==> src/rtl/stream_mux_pkg.sv <==
// ============================================================================
// stream_mux_pkg : arbitration mode encodings for stream_mux
// Revision 1.0
// ============================================================================
`default_nettype none

package stream_mux_pkg;

  localparam int SEL_EXT = 0;
  localparam int SEL_RR  = 1;

endpackage : stream_mux_pkg

`default_nettype wire

==> src/rtl/stream_mux_rr_arbiter.sv <==
// ============================================================================
// rr_arbiter : round-robin arbiter, search starts one past the last winner
// Revision 1.0
// ============================================================================
`default_nettype none

module rr_arbiter #(
  parameter int NUM_CH = 4,
  parameter int CH_W   = $clog2(NUM_CH)
) (
  input  logic              clk,
  input  logic              rst_n,
  input  logic [NUM_CH-1:0] req,
  input  logic              advance,
  output logic [NUM_CH-1:0] gnt,
  output logic [CH_W-1:0]   gnt_idx
);

  logic [CH_W-1:0] r_last;
  logic            w_found;
  int              w_idx;

  always_comb begin
    gnt     = '0;
    gnt_idx = '0;
    w_found = 1'b0;
    w_idx   = 0;
    for (int k = 1; k <= NUM_CH; k++) begin
      w_idx = (int'(r_last) + k) % NUM_CH;
      if (!w_found && req[w_idx]) begin
        w_found        = 1'b1;
        gnt[w_idx]     = 1'b1;
        gnt_idx        = CH_W'(w_idx);
      end
    end
  end

  // Reset to the top index so channel 0 is searched first.
  always_ff @(posedge clk or negedge rst_n) begin
    if (!rst_n) begin
      r_last <= CH_W'(NUM_CH - 1);
    end else if (advance && w_found) begin
      r_last <= gnt_idx;
    end
  end

endmodule : rr_arbiter

`default_nettype wire

==> src/rtl/stream_mux.sv <==
// ============================================================================
// stream_mux : N-input valid/ready stream multiplexer with registered output
// Revision 1.0
// ============================================================================
`default_nettype none

module stream_mux
  import stream_mux_pkg::*;
#(
  parameter int WIDTH    = 32,
  parameter int NUM_CH   = 4,
  parameter int SEL_MODE = SEL_EXT,
  parameter int CH_W     = $clog2(NUM_CH)
) (
  input  logic              clk,
  input  logic              rst_n,
  input  logic [NUM_CH-1:0] in_valid,
  output logic [NUM_CH-1:0] in_ready,
  input  logic [WIDTH-1:0]  in_data [NUM_CH],
  input  logic [CH_W-1:0]   sel,
  output logic              out_valid,
  input  logic              out_ready,
  output logic [WIDTH-1:0]  out_data,
  output logic [CH_W-1:0]   out_ch
);

  logic [NUM_CH-1:0] w_grant;
  logic [CH_W-1:0]   w_grant_idx;
  logic              w_free;
  logic              w_load;

  assign w_free = !out_valid || out_ready;
  assign w_load = w_free && (|w_grant);

  if (SEL_MODE == SEL_RR) begin : g_rr
    rr_arbiter #(
      .NUM_CH (NUM_CH),
      .CH_W   (CH_W)
    ) u_arb (
      .clk     (clk),
      .rst_n   (rst_n),
      .req     (in_valid),
      .advance (w_free),
      .gnt     (w_grant),
      .gnt_idx (w_grant_idx)
    );
  end else begin : g_ext
    // Compare against every index so an out-of-range sel matches nothing.
    always_comb begin
      w_grant     = '0;
      w_grant_idx = '0;
      for (int i = 0; i < NUM_CH; i++) begin
        if (sel == CH_W'(i)) begin
          w_grant[i]  = in_valid[i];
          w_grant_idx = CH_W'(i);
        end
      end
    end
  end

  // Gated by rst_n so nothing is accepted while reset is held.
  assign in_ready = (rst_n && w_free) ? w_grant : '0;

  always_ff @(posedge clk or negedge rst_n) begin
    if (!rst_n) begin
      out_valid <= 1'b0;
      out_data  <= '0;
      out_ch    <= '0;
    end else if (w_load) begin
      out_valid <= 1'b1;
      out_data  <= in_data[w_grant_idx];
      out_ch    <= w_grant_idx;
    end else if (w_free) begin
      out_valid <= 1'b0;
    end
  end

endmodule : stream_mux

`default_nettype wire

==> config.mk <==
export PLATFORM = asap7
export DESIGN_NAME = stream_mux
export DESIGN_NICKNAME = d
export VERILOG_FILES = /design/src/rtl/stream_mux_pkg.sv /design/src/rtl/stream_mux_rr_arbiter.sv /design/src/rtl/stream_mux.sv
export SDC_FILE = /design/constraint.sdc
export NUM_CORES = 1
export LEC_CHECK = 0
export BUFFER_PORTS_ARGS = -buffer_cell BUFx4_ASAP7_75t_R
export CAP_MARGIN = 20
export CORE_MARGIN = 0.75
export CORE_UTILIZATION = 30
export CORNER = TC
export DETAILED_ROUTE_END_ITERATION = 8
export HOLD_SLACK_MARGIN = 3.0
export SYNTH_ARGS = -nofsm -noshare
export SYNTH_HDL_FRONTEND = slang
export SYNTH_SLANG_ARGS = --single-unit
==> constraint.sdc <==
# times in ps, capacitances in fF
create_clock -name clk -period 230 [get_ports clk]
set_input_delay 11.5 -clock clk [delete_from_list [all_inputs] [get_ports clk]]
set_output_delay 11.5 -clock clk [all_outputs]
set_load 1 [all_outputs]
==> impl_metrics.tcl, run 1 <==
set metrics [dict create \
    crit_required_ps 219 \
    avgSynthCellArea_um2 0.119 \
    drc 0 \
    crit_type "register to primary output" \
    grt-ovfl-total 0 \
    drt-pass1-iter-count 4 \
    critPathMaxStageDelay_ps 61 \
    vias 4570 \
    cp_slowest_cell "DFFASRHQNx1" \
    dr_wl_m4_um 132 \
    cts-root-buf "BUFx4" \
    cts_max_level 2 \
    drt_wl_total_mm 1.33 \
    worst_setup_path_end_kind "primary output" \
    nNetsFinal 761 \
    finalWorstSetupSlack_ps -20.9 \
    final_cells 715 \
    layout_min_cycle_time_ps 251 \
    ys_warn_count 1 \
    worst_pin_slew_ps 91.6 \
    ys_seq_elements 35 \
    ant_nets 0 \
    peakVddDrop_v 0.00261 \
    maxSlewHeadroom_pct 71.4 \
    cap_viol_max_count 0 \
    layout-drive-gt1-share_pct 50.6 \
    gp_congestion 0.560 \
    async_flop_share_pct 100 \
    leakagePower_nw 55.6 \
    fin_crit_sh_pct 109 \
    viasPerCell 6.39 \
    diodes 0 \
    core_area_um2 150 \
    grt_pass1_vias 4616 \
    hold_class "input port to async pin" \
    synthCells 387 \
    dp_hpwl_mm 1.03 \
    yosysTopAreaCell "DFFASRHQNx1" \
    cts.sinks 35 \
    first_iter_violations 206 \
    critical_path.cell_chain "OR2x2, BUFx6f, AND3x1, AND3x1, BUFx4f" \
    yosysSeqAreaShare_pct 28.7 \
    dpl.cell_count 668 \
    crit_arrival_ps 239 \
    start_util_pct 30.8 \
    portBuffers 175 \
    grt_start_max_net_pins 43 \
    cts_buffer_depth 2 \
    tritoncts "done" \
    grt_usage_pct 8.51 \
    final_core_util_pct 47.2 \
    pin_count 176 \
    cts.clk_slew.worst_paths_ps 22 \
    hold_viol 0 \
    m3_length_um 628 \
    ys_types 23 \
    worstSkewPairLatency_ps 55 \
    p_per_area_nw_per_um2 10700 \
    yosys-top-cells-area "DFFASRHQNx1 (29%), OAI21x1 (16%), AO221x1 (10%), OA211x2 (8.1%), AO21x1 (6.4%)" \
    startpoint_type "register" \
    area_growth_syn_to_layout_pct 53.4 \
    yosysTopAreaCellShare_pct 28.7 \
    synth_area_um2 46.2 \
    rsz0062_at_grt "yes" \
    wl_m2_um 475 \
    worst_clock_skew_ps 3.57 \
    die_h_um 13.9 \
    slew_viol_final 0 \
    wl_per_cell_um 1.85 \
    die_w_um 13.9 \
    crit_path_frequent_cell "AND3x1" \
    max_freq_ghz 3.99 \
    synthFlopType "DFFASRHQNx1" \
    crit_fanout 4 \
    cts_buffers 5 \
    dieArea_um2 194 \
    violations "negative setup slack" \
    rows 45 \
    run_status "finished, violations left" \
    grt_pass1_wl_mm 2.14 \
    finalSetupViolations 3 \
]
-- critical path: cells and delay by family, from the launching register on --
kind	cells	cell delay, ps
and+or+nand+nor	3	84
DFF	1	61
buffers and inverters	2	38
-- cells in the final DEF (no fill, tap or decap), types with 32 or more instances in the layout --
cell / count
BUFx4: 176
INVx1: 68
OAI21x1: 65
BUFx2: 39
DFFASRHQNx1: 35
TIEHIx1: 35
AO21x1: 34
OR2x2: 33
AO221x1: 33
NAND2x1: 32
OA211x2: 32
-- per-stage QoR --
stage          setup slack [ps]  power, mW  cell area, um^2  setup TNS, ps  hold slack [ps]
6_report                  -20.9      0.756             70.9          -43.1             12.1
3_3_place_gp               10.8      0.620             66.7              0             16.9
2_1_floorplan              15.3      0.456             47.7              0            -9.66
3_5_place_dp               8.58      0.623             66.7              0             17.1
5_1_grt                   -28.4      0.785             70.9          -67.5             13.2
4_1_cts                   -21.6      0.758             70.4          -41.0             3.84
-- per-layer routing --
layer | vias to the layer above | global-route usage [%] | part of all wire, %
M6 | 0 | 0 | 0
M1 | 1765 | - | -
M7 | - | 0 | 0
M3 | 348 | 17.2 | 47
M4 | 111 | 2.70 | 10
M5 | 0 | 3.15 | 6.6
M2 | 2346 | 18.3 | 36
-- where the power goes --
group          switching (mW)  total (mW)  leakage (nW)  internal [mW]
registers              0.0246       0.240          6.11          0.215
logic                   0.162       0.391          48.5          0.228
clock network          0.0593       0.125          1.04         0.0659
-- flip-flops by register name, summed over array words and instances, names as in the netlist --
signal,cells
out_ch,2
out_data,32
out_valid,1
-- Yosys cell counts, types with 3 or more instances --
cell,n
AND2x2,3
AO21x1,34
AO221x1,33
BUFx12f,3
BUFx2,31
BUFx3,3
DFFASRHQNx1,35
INVx1,68
NAND2x1,32
OA211x2,32
OAI21x1,65
OR2x2,33
-- layout make-up --
cell class,count,area (um^2)
Sequential cell,35,13.3
Fill cell,787,79.3
Multi-Input combinational cell,243,26.4
Inverter,69,3.05
Clock buffer,8,0.860
Timing Repair Buffer,235,23.1
Tie cell,35,1.53
Tap cell,90,2.62
-- timing repair --
action	in CTS	in global routing
endpoints found under the hold margin	42	0
pin swaps	2	3
setup endpoints to repair	4	10
hold buffers	37	0
setup buffers	0	2
gates resized for setup	6	4
-- path summary, 6_finish.rpt --
check / start / endpoint / slack [ps] / depth (start not counted)
min in group clk: in_data[112] / out_data[16] / 16 / 5
worst max register to register: out_valid / out_data[7] / 9 / 5
worst max-delay path: out_valid / in_ready[0] / -21 / 5
worst min register to register: out_ch[1] / out_ch[1] / 69 / 2
worst min-delay path: rst_n / out_data[11] / 12 / 4
max in group asynchronous: rst_n / out_data[21] / 176 / 4
-- logic make-up after synthesis --
family | share of synthesized area (%)
AOI/OAI and AO/OA | 42.1
buffers and inverters | 14.4
and+or+nand+nor | 14.7
DFF | 28.7
other | 0.0946
(Power assumes the default switching activity.)
==> run 2, diff against run 1 <==
- ABC_AREA: default -> 1
==> run 2 against run 1 <==
Net effect: the flow now finishes without violations; critical path depth unchanged; maximum frequency increased by 11%; critical path type unchanged; clock-buffer cell count decreased by 1; total power decreased by 1.6%; non-clock buffer count increased by 24; area after synthesis decreased by 3.2%; synthesized cell count decreased by 0.26%; largest power group unchanged.
==> impl_metrics.tcl, run 2 <==
set metrics [dict create \
    yosys.cell_count.top_type "NAND2x1" \
    cts.clk_slew.worst_paths_ps 23 \
    pin_count 176 \
    dp_hpwl_um 943 \
    rsz0062_at_grt "yes" \
    hold_viol 0 \
    drt-pass1-iter-count 5 \
    layout_min_cycle_time_ps 225 \
    regMostFlops "out_data" \
    cp_slowest_cell "DFFASRHQNx1" \
    worstReg2RegStart "out_valid" \
    worst_pin_slew_ps 109 \
    final_core_util_pct 49.0 \
    crit_required_ps 219 \
    layout-drive-gt1-share_pct 41.6 \
    rows 45 \
    start_util_pct 30.2 \
    fin_tns_setup_ps 0 \
    worst_setup_path_end_kind "primary output" \
    crit_fanout 4 \
    portBuffers 175 \
    area_growth_syn_to_layout_pct 62.1 \
    dieArea_um2 188 \
    worst_clock_skew_ps 3.49 \
    rr_endpoint "out_data[10]" \
    synthCells 386 \
    ant_nets 0 \
    grt_pass1_vias 4388 \
    yosys-top-cells-area "NAND2x1 (39%), DFFASRHQNx1 (30%), AOI22x1 (10%), AO21x1 (6.3%), INVx1 (3.9%)" \
    finalSetupViolations 0 \
    cts_buffers 5 \
    avgSynthCellArea_um2 0.116 \
    cap_viol_max_count 0 \
    ys_types 21 \
    crit_type "register to primary output" \
    async_flop_share_pct 100 \
    stdcell_area_um2 72.6 \
    yosysSeqAreaShare_pct 29.6 \
    run_status "finished, final reports clean" \
    final_common_cell "NAND2x1" \
    grt-ovfl-total 0 \
    vias 4156 \
    yosysTopAreaCellShare_pct 39.3 \
    crit_path_frequent_cell "AND2x4" \
    grt_usage_pct 8.02 \
    cts.sinks 35 \
    synth_area_um2 44.8 \
    final_cells 753 \
    max_freq_ghz 4.43 \
    rrSetupSlack_ps 10 \
    ys_warn_count 1 \
    grt_start_max_net_pins 36 \
    peakVddDrop_v 0.00270 \
    startpoint_type "register" \
    reg2reg_depth 7 \
    gp_congestion 0.571 \
    hold_class "input port to async pin" \
    ys_seq_elements 35 \
    layout_common_cells "NAND2x1 (201), BUFx4 (176), BUFx2 (66)" \
    worstSkewPairLatency_ps 56 \
    synth_common_cells "NAND2x1 (201), INVx1 (40), DFFASRHQNx1 (35)" \
    critPathMaxStageDelay_ps 66 \
    maxSlewHeadroom_pct 65.9 \
    wl_per_cell_um 1.60 \
    p_per_area_nw_per_um2 10200 \
    leakagePower_nw 58.3 \
    nNetsFinal 799 \
    core_area_um2 148 \
    power_uw 743 \
    slew_viol_final 0 \
    fin_crit_sh_pct 98.0 \
    viasPerCell 5.52 \
    cts-root-buf "BUFx4" \
    drc 0 \
    synthFlopType "DFFASRHQNx1" \
    reg_top3 "out_data x32, out_ch x2, out_valid x1" \
    crit_arrival_ps 214 \
    grt_pass1_wl_mm 1.97 \
    drt_wl_total_mm 1.20 \
    dpl.cell_count 677 \
    tritoncts "done" \
    yosysTopAreaCell "NAND2x1" \
    first_iter_violations 48 \
    place_area_um2 66.2 \
    cts_buffer_depth 2 \
    die_w_um 13.7 \
    diodes 0 \
    cts_max_level 2 \
    critical_path.cell_chain "NOR2x1, INVx2, AND2x4, AND2x4, BUFx6f" \
    die_h_um 13.7 \
    largest_reg_flops 32 \
]
==> run 2: cell count changes after synthesis, sizes merged, moves of 31 or more <==
cell,change
AO221,-33
OAI21,-64
AOI22,+31
OR2,-33
OA211,-32
NAND2,+169
==> run 2: worst max-delay path by stage <==
stage / slack (ps) / startpoint / to / depth (start not counted)
6_report: 5 / out_valid / in_ready[3] / 5
5_1_grt: -4 / out_valid / in_ready[3] / 5
2_1_floorplan: 22 / sel[0] / out_ch[0] / 9
3_5_place_dp: 13 / sel[0] / out_data[4] / 8
3_3_place_gp: 17 / sel[0] / out_data[9] / 8
4_1_cts: -2 / out_valid / in_ready[2] / 5
==> run 2: per-layer routing <==
metal	global-route usage, %	part of all wire, %	vias to the layer above	routed length, um
M1	-	-	1712	-
M2	16.1	35	2077	427
M3	16.1	47	260	563
M4	2.95	9.6	107	116
M5	4.03	7.8	0	94
M6	0	0	0	0
M7	0	0	-	0
==> run 2: repair_timing <==
item / 4_1_cts / 5_1_grt
setup buffers: 2 / 0
gates resized for setup: 6 / 8
hold buffers: 66 / 0
hold endpoints to repair: 68 / 0
pin swaps: 3 / 2
endpoints found under the setup margin: 4 / 7
==> run 2: power breakdown <==
group / switching (mW) / internal [mW]
Combinational: 0.182 / 0.208
Sequential: 0.0115 / 0.203
Clock: 0.0639 / 0.0736
==> run 2: area by class of cell <==
type | count | area [um^2]
repair buffers | 259 | 24.8
tie cells | 35 | 1.53
clock buffers | 7 | 0.889
well taps | 90 | 2.62
clock inverters | 1 | 0.0729
multi-input cells | 284 | 27.6
inverters | 42 | 1.88
flip-flops and latches | 35 | 13.3
fillers | 820 | 75.7
==> run 2: cell families after synthesis <==
group,count (synthesis),synth area share [%]
and+or+nand+nor,218,43.7
AOI/OAI and AO/OA,66,17.2
buffers and inverters,66,9.38
DFF,35,29.6
other,1,0.0977
==> run 2: worst max-delay path, delay by kind of cell, from the launching register on <==
kind                   cells  cell delay, ps
flip-flops                 1              66
AND/OR/NAND/NOR            3              64
buffers and inverters      2              26
==> run 2: metrics by stage <==
step | hold WS [ps] | worst slack (ps)
detailed placement | 54.3 | 12.7
finish | 4.60 | 4.52
CTS | 5.79 | -2.39
global route | 6.01 | -4.28
floorplan | -9.66 | 22.0
global placement | 53.9 | 16.9
==> run 3, diff against run 2 <==
- BUFFER_PORTS_ARGS: -buffer_cell BUFx4_ASAP7_75t_R -> default
- DONT_BUFFER_PORTS: default -> 1
==> run 3 against run 2 <==
Net effect: non-clock buffer count down 134; sequential share of layout area up 4.9 points; maximum frequency up 2.0%; global-route usage down 0.46 points; total power down 17%; cell area down 21%; die area unchanged; sequential cell count unchanged; sequential power about the same; largest cell class unchanged; largest power group unchanged; highest routed layer unchanged.
==> impl_metrics.tcl, run 3 (synthesis gave the netlist of run 2 again) <==
set metrics [dict create \
    run_status "finished, final reports clean" \
    cts.clk_slew.worst_paths_ps 23 \
    gp_congestion 0.581 \
    core_area_um2 148 \
    rsz0062_at_grt "no" \
    fin_tns_setup_ps 0 \
    crit_arrival_ps 263 \
    nNetsFinal 665 \
    layout-drive-gt1-share_pct 26.7 \
    cpLargestDelayFamily "buffers and inverters" \
    worst_pin_slew_ps 107 \
    layout_common_cells "NAND2x1 (201), BUFx2 (110), INVx1 (39)" \
    die_w_um 13.7 \
    final_cells 618 \
    crit_fanout 19 \
    worst_setup_path_end_kind "register" \
    ant_nets 0 \
    cts-root-buf "BUFx4" \
    cts_max_level 2 \
    area_growth_syn_to_layout_pct 27.7 \
    crit_type "register to register" \
    dpl.cell_count 499 \
    start_util_pct 30.2 \
    portBuffers 0 \
    final_core_util_pct 38.6 \
    dieArea_um2 188 \
    drc 0 \
    worst_clock_skew_ps 3.85 \
    reg_top3 "out_data x32, out_ch x2, out_valid x1" \
    startpoint_type "register" \
    critical_path.cell_chain "NOR2x1, AOI21x1, BUFx6f, NAND2x1, BUFx2, NAND2x1, BUFx2" \
    grt_pass1_wl_mm 1.79 \
    wl_per_cell_um 1.91 \
    grt_usage_pct 7.56 \
    tritoncts "done" \
    power_uw 620 \
    grt_start_max_net_pins 40 \
    dp_hpwl_um 830 \
    max_freq_ghz 4.52 \
    cp_slowest_cell "DFFASRHQNx1" \
    rows 45 \
    grt-ovfl-total 0 \
    die_h_um 13.7 \
    cts.sinks 35 \
    hold_viol 0 \
    cp.buffers_inverters 3 \
    pin_count 176 \
    finalSetupViolations 0 \
    final_common_cell "NAND2x1" \
    fill_cells 747 \
    regArea_um2 13.3 \
    maxSlewHeadroom_pct 66.6 \
    p_per_area_nw_per_um2 10800 \
    critPathMaxStageDelay_ps 64 \
    drt_wl_total_mm 1.18 \
    leakagePower_nw 38.2 \
    worstSkewPairLatency_ps 56 \
    first_iter_violations 31 \
    vias 3764 \
    peakVddDrop_v 0.00273 \
    grt_pass1_vias 3753 \
    multi_input_area_um2 27.3 \
    slew_viol_final 0 \
    drt-pass1-iter-count 2 \
    post-place-ws_ps 22.5 \
    finalWorstSetupSlack_ps 8.99 \
    cts_buffers 5 \
    crit_required_ps 272 \
    layout_min_cycle_time_ps 221 \
    largest_reg_flops 32 \
    cap_viol_max_count 0 \
    cts_buffer_depth 2 \
    diodes 0 \
    fin_crit_sh_pct 96.1 \
    viasPerCell 6.09 \
    regMostFlops "out_data" \
    hold_class "input port to register" \
]
-- run 3: cell types whose count changed in the layout (fill, tap and decap cells not counted), sizes merged --
cell	previous run	this run
INV	43	42
BUF	266	132
-- run 3: final cells by class --
class                      instances  area share, %
clock buffer                       7           1.55
tie                               35           2.68
tap                               90           4.59
sequential                        35           23.2
inverter                          42           3.29
multi-input combinational        284           47.8
timing repair buffer             125           16.9
-- run 3: report_power, final --
group          leakage (nW)  internal (mW)  switching [mW]  total [mW]
Sequential             5.85          0.203          0.0118       0.215
Clock                  1.14         0.0720          0.0598       0.132
Combinational          31.2          0.114           0.158       0.273
Total                  38.2          0.390           0.230       0.620
-- run 3: metal layers --
metal  routed length (um)  vias up  share of wire, %  GRT usage, %
M6                      0        0                 0             0
M1                      -     1443                 -             -
M5                     95        0               8.1          3.92
M4                    113      113               9.6          2.70
M3                    575      274                49          16.0
M2                    394     1934                33          14.1
M7                      0        -                 0             0
-- run 3: worst min-delay path, delay by kind of cell --
family	cells	cell delay, ps
compound gates	1	7
buf+inv	2	34
simple gates	3	25
-- run 3: final timing paths --
kind / from / end / slack (ps) / depth (start not counted)
worst max-delay path: out_valid / out_ch[0] / 9 / 7
worst min-delay path: in_data[117] / out_data[21] / 6 / 6
worst max register to register: out_valid / out_ch[0] / 9 / 7
worst min register to register: out_data[19] / out_data[19] / 77 / 3
max in group asynchronous: rst_n / out_data[17] / 131 / 5
min in group asynchronous: rst_n / out_ch[0] / 16 / 4
-- run 3: through the flow --
| stage | area [um^2] | hold slack [ps] |
|---|---|---|
| 3_3_place_gp | 47.9 | -8.30 |
| 4_1_cts | 56.3 | -24.3 |
| 3_5_place_dp | 47.9 | -8.24 |
| 2_1_floorplan | 46.3 | -9.66 |
| 5_1_grt | 57.2 | 5.07 |
| 6_report | 57.2 | 5.75 |
-- run 3: repair_timing --
item                                    4_1_cts  5_1_grt
setup buffers                                 0        2
gates resized for setup                       0        3
hold buffers                                103        7
endpoints found under the hold margin        70        3
endpoints found under the setup margin        0        5
